===== src/rtl/apb2axi_tag_sched.sv =====
// apb2axi_tag_sched: per-tag lifecycle tracking with lowest-free allocation and round-robin issue
module apb2axi_tag_sched #(
  parameter int TAG_NUM = 16,
  parameter int TAG_W = $clog2(TAG_NUM)
) (
  input  logic             aclk,
  input  logic             aresetn,
  input  logic             alloc_req,
  output logic             alloc_gnt,
  output logic [TAG_W-1:0] alloc_tag,
  input  logic             commit_valid,
  input  logic [TAG_W-1:0] commit_tag,
  input  logic             commit_is_write,
  output logic             issue_valid,
  output logic [TAG_W-1:0] issue_tag,
  output logic             issue_is_write,
  input  logic             issue_ready,
  input  logic             cpl_valid,
  input  logic [TAG_W-1:0] cpl_tag,
  input  logic             rel_valid,
  input  logic [TAG_W-1:0] rel_tag,
  input  logic [TAG_W-1:0] query_tag,
  output logic [1:0]       query_state,
  output logic [TAG_W:0]   free_cnt,
  output logic             err_pulse
);
  typedef enum logic [1:0] {ST_EMPTY, ST_ALLOCATED, ST_PENDING, ST_COMPLETE} entry_state_e;
  localparam logic [2:0] S_EMPTY = 3'd0, S_ALLOC = 3'd1, S_PEND = 3'd2, S_ISSUED = 3'd3, S_CPL = 3'd4;
  logic [TAG_NUM-1:0][2:0] st_q, st_d;
  logic [TAG_NUM-1:0] wr_q, wr_d, pend_m;
  logic [TAG_W-1:0] rr_q, rr_d, issue_tag_q, issue_tag_d, cand;
  logic issue_valid_q, issue_valid_d, issue_is_write_q, issue_is_write_d, err_q, err_d;
  logic [TAG_W:0] free_cnt_q, free_cnt_d;
  logic any_empty, cand_ok, hs, load, cmt_ok, cpl_ok, rel_ok;
  logic [2:0] qs;
  always_comb begin
    any_empty = 1'b0;
    alloc_tag = '0;
    for (int i = TAG_NUM - 1; i >= 0; i--)
      if (st_q[i] == S_EMPTY) begin
        any_empty = 1'b1;
        alloc_tag = TAG_W'(i);
      end
  end
  assign alloc_gnt = alloc_req & any_empty;
  assign hs = issue_valid_q & issue_ready;
  assign load = ~issue_valid_q | hs;
  assign cmt_ok = commit_valid && st_q[commit_tag] == S_ALLOC;
  assign cpl_ok = cpl_valid && st_q[cpl_tag] == S_ISSUED;
  assign rel_ok = rel_valid && st_q[rel_tag] == S_CPL;
  // the tag leaving on this handshake is still PEND in the registered state, so mask it out
  for (genvar i = 0; i < TAG_NUM; i++) begin : g_pend
    assign pend_m[i] = st_q[i] == S_PEND && !(hs && issue_tag_q == TAG_W'(i));
  end
  always_comb begin
    cand_ok = 1'b0;
    cand = '0;
    for (int i = TAG_NUM - 1; i >= 0; i--)
      if (pend_m[rr_q + TAG_W'(i)]) begin
        cand_ok = 1'b1;
        cand = rr_q + TAG_W'(i);
      end
  end
  always_comb begin
    st_d = st_q;
    wr_d = wr_q;
    if (alloc_gnt) st_d[alloc_tag] = S_ALLOC;
    if (cmt_ok) begin
      st_d[commit_tag] = S_PEND;
      wr_d[commit_tag] = commit_is_write;
    end
    if (hs) st_d[issue_tag_q] = S_ISSUED;
    if (cpl_ok) st_d[cpl_tag] = S_CPL;
    if (rel_ok) st_d[rel_tag] = S_EMPTY;
  end
  always_comb begin
    issue_valid_d = load ? cand_ok : issue_valid_q;
    issue_tag_d = load && cand_ok ? cand : issue_tag_q;
    issue_is_write_d = load && cand_ok ? wr_q[cand] : issue_is_write_q;
    rr_d = load && cand_ok ? cand + 1'b1 : rr_q;
    free_cnt_d = free_cnt_q + (TAG_W+1)'(rel_ok) - (TAG_W+1)'(alloc_gnt);
    err_d = (commit_valid & ~cmt_ok) | (cpl_valid & ~cpl_ok) | (rel_valid & ~rel_ok);
  end
  always_ff @(posedge aclk or negedge aresetn)
    if (!aresetn) begin
      st_q <= '0;
      wr_q <= '0;
      rr_q <= '0;
      issue_valid_q <= 1'b0;
      issue_tag_q <= '0;
      issue_is_write_q <= 1'b0;
      free_cnt_q <= (TAG_W+1)'(TAG_NUM);
      err_q <= 1'b0;
    end else begin
      st_q <= st_d;
      wr_q <= wr_d;
      rr_q <= rr_d;
      issue_valid_q <= issue_valid_d;
      issue_tag_q <= issue_tag_d;
      issue_is_write_q <= issue_is_write_d;
      free_cnt_q <= free_cnt_d;
      err_q <= err_d;
    end
  assign qs = st_q[query_tag];
  assign query_state = qs == S_EMPTY ? ST_EMPTY : qs == S_ALLOC ? ST_ALLOCATED : qs == S_CPL ? ST_COMPLETE : ST_PENDING;
  assign issue_valid = issue_valid_q;
  assign issue_tag = issue_tag_q;
  assign issue_is_write = issue_is_write_q;
  assign free_cnt = free_cnt_q;
  assign err_pulse = err_q;
endmodule


===== config.mk =====
export PLATFORM = ihp-sg13g2
export DESIGN_NAME = apb2axi_tag_sched
export DESIGN_NICKNAME = d
export VERILOG_FILES = /design/src/rtl/apb2axi_tag_sched.sv
export SDC_FILE = /design/constraint.sdc
export NUM_CORES = 1
export LEC_CHECK = 0
export ABC_AREA = 0
export BUFFER_PORTS_ARGS = -buffer_cell sg13g2_buf_2
export CORE_UTILIZATION = 45
export CTS_CLUSTER_DIAMETER = 60
export DETAILED_ROUTE_END_ITERATION = 6
export GPL_TIMING_DRIVEN = 0
export MAX_ROUTING_LAYER = Metal4
export PLACE_DENSITY_LB_ADDON = 0.25
export SYNTH_ARGS = -nofsm -noshare
export SYNTH_HDL_FRONTEND = slang
export SYNTH_SLANG_ARGS = --single-unit

===== constraint.sdc =====
create_clock -name aclk -period 4.56 [get_ports aclk]
set_input_delay 0.228 -clock aclk [delete_from_list [all_inputs] [get_ports aclk]]
set_output_delay 0.228 -clock aclk [all_outputs]
set_load 0.02 [all_outputs]

==> impl.org, run 1 <==
** Floorplan
- The floorplan step set the die width to 218 µm.
- Initial cell density of the core :: 45.6%
- Die span in y :: 218 µm
- 43 I/O pins were placed.
- Tap Cells :: 0
- The floorplan step defined a die boundary enclosing 47,700 µm².
- Core box area :: 33,200 µm²
- The floorplan has 48 rows.

** Critical path
- For the worst setup path, the data required time is 4.74 ns.
- Endpoint of the worst-slack reg-to-reg timing path :: issue_is_write
- Worst endpoint data arrival time :: 4.09 ns
- For this run, the slowest stage of the critical path takes 0.32 ns.
- Setup slack on the worst flop-to-flop path :: 0.65 ns
- Class of the most critical setup path :: flip-flop to flip-flop
- In this run the critical register-to-register path is launched from rr_q[0].
- Reg2reg path depth :: 22
- The critical path contains buffers and inverters numbering 9 combined.
- STA classifies the critical path endpoint as a flip-flop.
- The critical path goes through buf_8 -> buf_1 -> inv_8 -> buf_8 -> buf_1 -> nor3_1 -> a221oi_1 -> nor4_2 -> mux2_1 -> buf_8 -> buf_1 -> a21o_1 -> nor2b_1 -> a21oi_1 -> nand2_1 -> o21ai_1 -> buf_8 -> buf_1 -> mux2_1 -> a221oi_1 -> nand3b_1 -> nand3_1.
- The slowest stage of the critical path is the nor3_1 cell.
- Along the worst path, the maximum fanout reaches 8.
- The cell family contributing the most delay on the critical path is buffers and inverters.
- Type of element launching the critical path :: flip-flop

** Timing
- F_max :: 256 MHz
- The clock period could shrink to 3.91 ns.
- Summed over all failing endpoints, the final setup total negative slack is 0 ns.
- The final max-slew violation count was 0.
- Tcrit/Tclk final :: 85.8%
- Final hold analysis gives a worst-case slack of 0.142 ns.
- Final hold viol count :: 0
- Setup violations remaining at the end of the flow were counted as 0.
- The max-fanout violation count is 1.
- Unrepaired setup endpoints after global routing :: false
- In this run the tightest slew margin relative to its limit is 80.1%.
- Pin slew with the least headroom to its limit :: 0.499 ns
- Worst-case clock skew :: 0.00645 ns

** Drt
- Antenna viol nets, final :: 0
- Summing over every cut layer, the via total after detailed routing is 9,401.
- Total Routed Length :: 44,200 µm
- DR iter-0 viols :: 946
- Using the TritonRoute via totals, the vias-per-cell ratio works out to 7.67.
- Remaining DRCs :: 0
- Dividing the detail-routed wire length by the instance count gives 36.1 µm.
- First-pass detailed-route iteration total :: 5

** Yosys
- In the synthesized netlist the dominant register cell turns out to be dfrbpq_1.
- In the post-synthesis netlist, the biggest area contributors are dfrbpq_1, a221oi_1, mux4_1.
- Number of different library cells in the post-synthesis netlist :: 40
- Flip-flop and latch count after synthesis :: 80
- Fraction of post-synthesis cell area in the top cell type by area :: 25.9%
- Sequential cell area fraction in the yosys report :: 25.9%
- Avg Inst Size Synth :: 13.6 µm²
- Instance count of the mapped netlist :: 1,109
- Most used standard cells in the synthesized netlist :: nand2_1, a21oi_1, nor2_1
- Among all cell types in the netlist, the one instantiated most often is nand2_1.
- For this run, the number of Yosys warnings is 1.
- The synthesized netlist occupies a cell area of 15,100 µm².
- Synthesized net count :: 1,133
- Dominant cell type by area after synthesis :: dfrbpq_1

** Clock network
- The clock passes through at most 2 buffers.
- Cts bufs inserted :: 17
- H-tree levels :: 4
- Library cell used as clock root buffer :: buf_8
- Worst-Skew Late Latency :: 0.30 ns
- TritonCTS built the clock tree.
- The number of setup buffers added after CTS is 0.
- Post-cts repair resize count :: 0
- Hold-fix buffer count after cts :: 0
- Clock sink count :: 80
- Post-CTS clock slew at the launch and capture registers of the worst setup and hold paths :: 0.03 ns

** Layout
- Cells fill 50.2% of the core in the end.
- Area Growth Syn to Fin :: 10.1%
- Net count, final :: 1,251
- Antenna fix cells :: 0
- Cells with a size suffix above 1 make up 11.7% of the layout.

** Hold path
- Worst min-delay path startpoint :: issue_ready
- Number of cells on the worst hold path :: 3
- Classification of the worst-slack hold path :: primary input to flip-flop
- The path with the worst hold slack has its endpoint at issue_valid.

** Placed design
- During placement, the flow inserted port buffers numbering 31.
- Routability-driven placement finished with a final weighted congestion of 0.665.
- Detailed placement ended at an HPWL of 35,400 µm.

** Global routing
- Number of global-route vias before repair :: 9,151
- The first global-routing pass estimated 65,800 µm of wire.
- Pin count of the biggest net entering global routing :: 17
- For this run the aggregate overflow at the end of global routing stands at 0.
- Initial antenna violation count :: 0
- Across every metal layer, demand over resource in global routing totals 16.9%.

** Flow run
- Max-cap violations in this run came to 0.

** Outcome
- Outcome :: finished, violations left
- The final reports fail on max-fanout violations.
[routing by layer]
layer	wire length, µm	part of all wire [%]	track usage [%]
Metal4	3580	8.1	0.388
Metal3	21800	49	21.3
Metal2	18800	43	27.6
Metal5	0	0	-
[layout by cell type, fill, tap and decap left out, types with 2 or more instances in the layout]
master    synthesis  final
or4_1            12     12
nand3_1          25     25
mux4_1           26     26
and4_1            4      4
and3_1            5      5
buf_4            21     21
buf_1            56    124
a22oi_1          21     21
nor4_1           12     12
xnor2_1          19     19
xor2_1            2      2
buf_16            0     16
nor2b_2           2      2
and2_1           14     14
nor2b_1          28     28
dfrbpq_1         80     80
mux2_2           12     12
a221oi_1         72     72
inv_1            41     41
a21oi_1          94     94
mux2_1           41     41
nand2_1         119    119
buf_8            14     15
a21o_1           10     10
nand4_1          15     15
nor4_2            8      8
o21ai_1          80     80
nand2b_1         37     37
nand3b_1          7      7
or2_1            12     12
or3_1             7      7
nor2_1           92     92
inv_2             3      3
nor3_1           83     83
buf_2            29     60
[stage by stage]
stage	instances	cell area [µm²]	worst slack [ns]
after floorplan	1109	15100	2.04
after global placement	1140	15400	1.46
after detailed placement	1208	15900	0.816
after CTS	1225	16600	0.754
after global routing	1225	16600	0.467
final	1225	16600	0.649
[cell type report]
cell class | count | area [µm²]
inverters | 45 | 263
multi-input cells | 864 | 9630
clock buffers | 17 | 749
flip-flops and latches | 80 | 3920
repair buffers | 99 | 775
plain buffers | 120 | 1300
fillers | 2003 | 16500
[tightest hold or removal path, cell delays in order]
cell and delay, ns:
buf_8 0.06, nand2b_1 0.07, nand2_1 0.05
[worst max-delay path by stage]
stage | start | cells past startpoint | endpoint
floorplan | issue_valid | 19 | issue_is_write
global placement | issue_tag[0] | 17 | issue_is_write
detailed placement | rr_q[0] | 22 | issue_is_write
CTS | rr_q[0] | 22 | issue_is_write
global route | rr_q[0] | 22 | issue_is_write
finish | rr_q[0] | 22 | issue_is_write
[cell families (layout without fill, tap and decap cells)]
logic type | after synthesis | in the layout | synth area share (%)
simple gates | 486 | 486 | 28.8
compound gates | 278 | 278 | 19.8
buf+inv | 165 | 281 | 10.4
flops | 80 | 80 | 25.9
mux | 79 | 79 | 13.1
xor+xnor | 21 | 21 | 2.02
[registers in the layout, summed over array words and instances (netlist names)]
name / flops
st_q: 48
wr_q: 16
free_cnt: 5
issue_tag: 4
rr_q: 4
err_pulse: 1
issue_is_write: 1
issue_valid: 1
Power of run 1 is left out: the tool's default activity adds up to more than one toggle a clock period on the data nets, which glitch-free logic cannot reach.
==> run 2, diff against run 1 <==
CTS_BUF_LIST = sg13g2_buf_4 sg13g2_buf_8   (was unset)
==> run 2 against run 1 <==
  * The run still ends with max-fanout violations unresolved
  * Routed wire length down 0.64%
  * First-iteration DRC count down 1.7%
  * Clock skew up 0.0033 ns
  * Sequential cell count unchanged
  * Non-clock buffer count unchanged
  * Critical endpoint unchanged
  * Highest routed layer unchanged
==> impl.org, run 2 (synthesis results as in run 1) <==
** Timing
- In the final timing run, aggregate negative setup slack is 0 ns.
- For the pin with the worst max-slew slack, the measured transition is 0.519 ns.
- F_max :: 257 MHz
- Unrepaired setup endpoints after global routing :: false
- The max-fanout violation count was 1.
- Period minus WS final :: 3.88 ns
- The number of endpoints with negative hold slack in the final report came to 0.
- Clock skew on the completed layout was measured at 0.00978 ns.
- Setup violations, final :: 0
- In this run the tightest slew margin relative to its limit is 79.3%.
- Tcrit/Tclk final :: 85.2%
- The final max-slew violation count came to 0.

** Clock network
- At the later pin of the worst-skew pair, clock insertion delay measures 0.23 ns.
- After clock tree synthesis, the repair step resized 0 gates.
- After clock tree synthesis, the clock-pin slew on the worst setup and hold paths is 0.03 ns.
- Library cell used as clock root buffer :: buf_8
- Buffers inserted to repair hold after CTS numbered 0.
- Number of setup buffers added after CTS :: 0
- Clock tree synthesis inserted a total of 17 buffers.
- CTS built an H-tree with a depth of 4.
- The clock net in this run drives a total of 80 sinks.
- TritonCTS built the clock tree.
- The clock passes through at most 2 buffers.

** Layout
- The number of antenna diodes in the final layout is 0.
- Final std cells w/o fill :: 1,225
- Relative to the synthesized area, the layout overhead comes to 7.78%.
- The top cell types in the final layout, fill and taps aside, are buf_1, nand2_1, a21oi_1, nor2_1, nor3_1.
- The register with the most flip-flops in the final layout is st_q.
- The library cell used most frequently in the layout, excluding fill and tap cells, is buf_1.
- The register with the most flip-flops in the layout has 48 of them.
- Net count, final :: 1,251
- Cells with a size suffix above 1 make up 11.7% of the layout.
- Post-route cell area :: 16,300 µm²

** Floorplan
- Tap Cells :: 0
- The die is 218 µm wide.
- Initial cell density of the core :: 45.6%
- Core box area :: 33,200 µm²
- The die covers 47,700 µm².
- The die is 218 µm tall.
- The floorplan has 48 rows.
- For this design the top-level I/O count stands at 43.

** Placed design
- Global placer's final weighted congestion :: 0.665
- Port buffering added 31 buffers.
- Final HPWL from detailed placement :: 35,400 µm
- # placed instances :: 1,208
- In this run the cell area measured after placement is 15,900 µm².

** Drt
- The routed design has 43,900 µm of wire.
- The detailed router placed 9,378 vias in this run.
- Routed length on Metal2 :: 18,800 µm
- For this run, the detailed router's first-pass iteration total came to 5.
- DR WL Metal3 :: 21,800 µm
- Dividing the detail-routed wire length by the instance count gives 35.8 µm.
- Metal4 wire length :: 3280 µm
- DR iter-0 viols :: 930
- For this run, design rule violations remaining after detail routing come to 0.
- Antenna viol nets, final :: 0
- After detailed routing, the number of vias per cell comes to 7.66.

** Critical path
- In this run the worst setup path terminates at issue_is_write.
- Setup slack on the worst reg-to-reg path comes out at 0.68 ns.
- In this run the critical register-to-register path is captured at issue_is_write.
- Worst setup path start :: rr_q[0]
- Class of the most critical setup path :: flip-flop to flip-flop
- Reg2reg path depth :: 22
- Data on the critical path arrives at its endpoint at 3.99 ns.
- The worst setup path is launched from a flip-flop.
- The worst register-to-register path begins at rr_q[0].
- Category of the worst setup path capture point :: flip-flop
- WP data required :: 4.67 ns
- Along the worst path, the maximum fanout reaches 8.

** Global routing
- Entering global routing, the biggest net connects 17 pins.
- The initial antenna violation count was 0.
- Number of global-route vias before repair :: 9,139
- Global routing consumed, over all layers together, 16.7% of the routing resources.
- The total overflow left after global routing is 0.
- Wire length of the first global-routing pass :: 65,500 µm

** Outcome
- Outcome :: finished, violations left
- The checks that failed: max-fanout violations.

** Hold path
- The tightest min-delay check is of the primary input to flip-flop type.

** Flow run
- Count of maximum capacitance violations :: 0
## run 2: final cells by class
class / instances / area, µm²
fillers: 2031 / 16900
multi-input cells: 864 / 9630
flip-flops and latches: 80 / 3920
plain buffers: 120 / 1300
repair buffers: 99 / 775
clock buffers: 17 / 401
inverters: 45 / 263
## run 2: layer usage
metal / up-vias / share of wire [%] / GRT usage, %
Metal1: 4338 / - / -
Metal2: 4491 / 43 / 27.1
Metal3: 549 / 50 / 21.2
Metal4: 0 / 7.5 / 0.545
Metal5: - / 0 / -
## run 2: worst min-delay path by stage
stage	startpoint	end	slack (ns)	cells past startpoint
finish	issue_ready	issue_valid	0.22	3
global route	issue_ready	issue_valid	0.22	3
global placement	free_cnt[4]	free_cnt[4]	0.27	1
detailed placement	free_cnt[4]	free_cnt[4]	0.28	1
floorplan	free_cnt[4]	free_cnt[4]	0.26	1
CTS	issue_ready	issue_valid	0.19	3
## run 2: per-stage QoR
stage / util, % / hold slack (ns) / setup slack (ns)
finish: 49.1 / 0.215 / 0.676
global route: 49.1 / 0.224 / 0.495
CTS: 49.1 / 0.187 / 0.796
detailed placement: 47.9 / 0.277 / 0.816
global placement: 46.4 / 0.271 / 1.46
floorplan: - / 0.260 / 2.04
## run 2: worst max-delay path, cell delays in order (launching register included)
cell and delay [ns]:
dfrbpq_1 0.19, buf_8 0.07, buf_1 0.25, inv_8 0.08
buf_8 0.09, buf_1 0.18, nor3_1 0.32, a221oi_1 0.20
nor4_2 0.30, mux2_1 0.20, buf_8 0.09, buf_1 0.16
a21o_1 0.17, nor2b_1 0.05, a21oi_1 0.13, nand2_1 0.08
o21ai_1 0.28, buf_8 0.16, buf_1 0.21, mux2_2 0.23
a22oi_1 0.10, nand4_1 0.13, nand3_1 0.07
Power of run 2 is left out for the same reason.
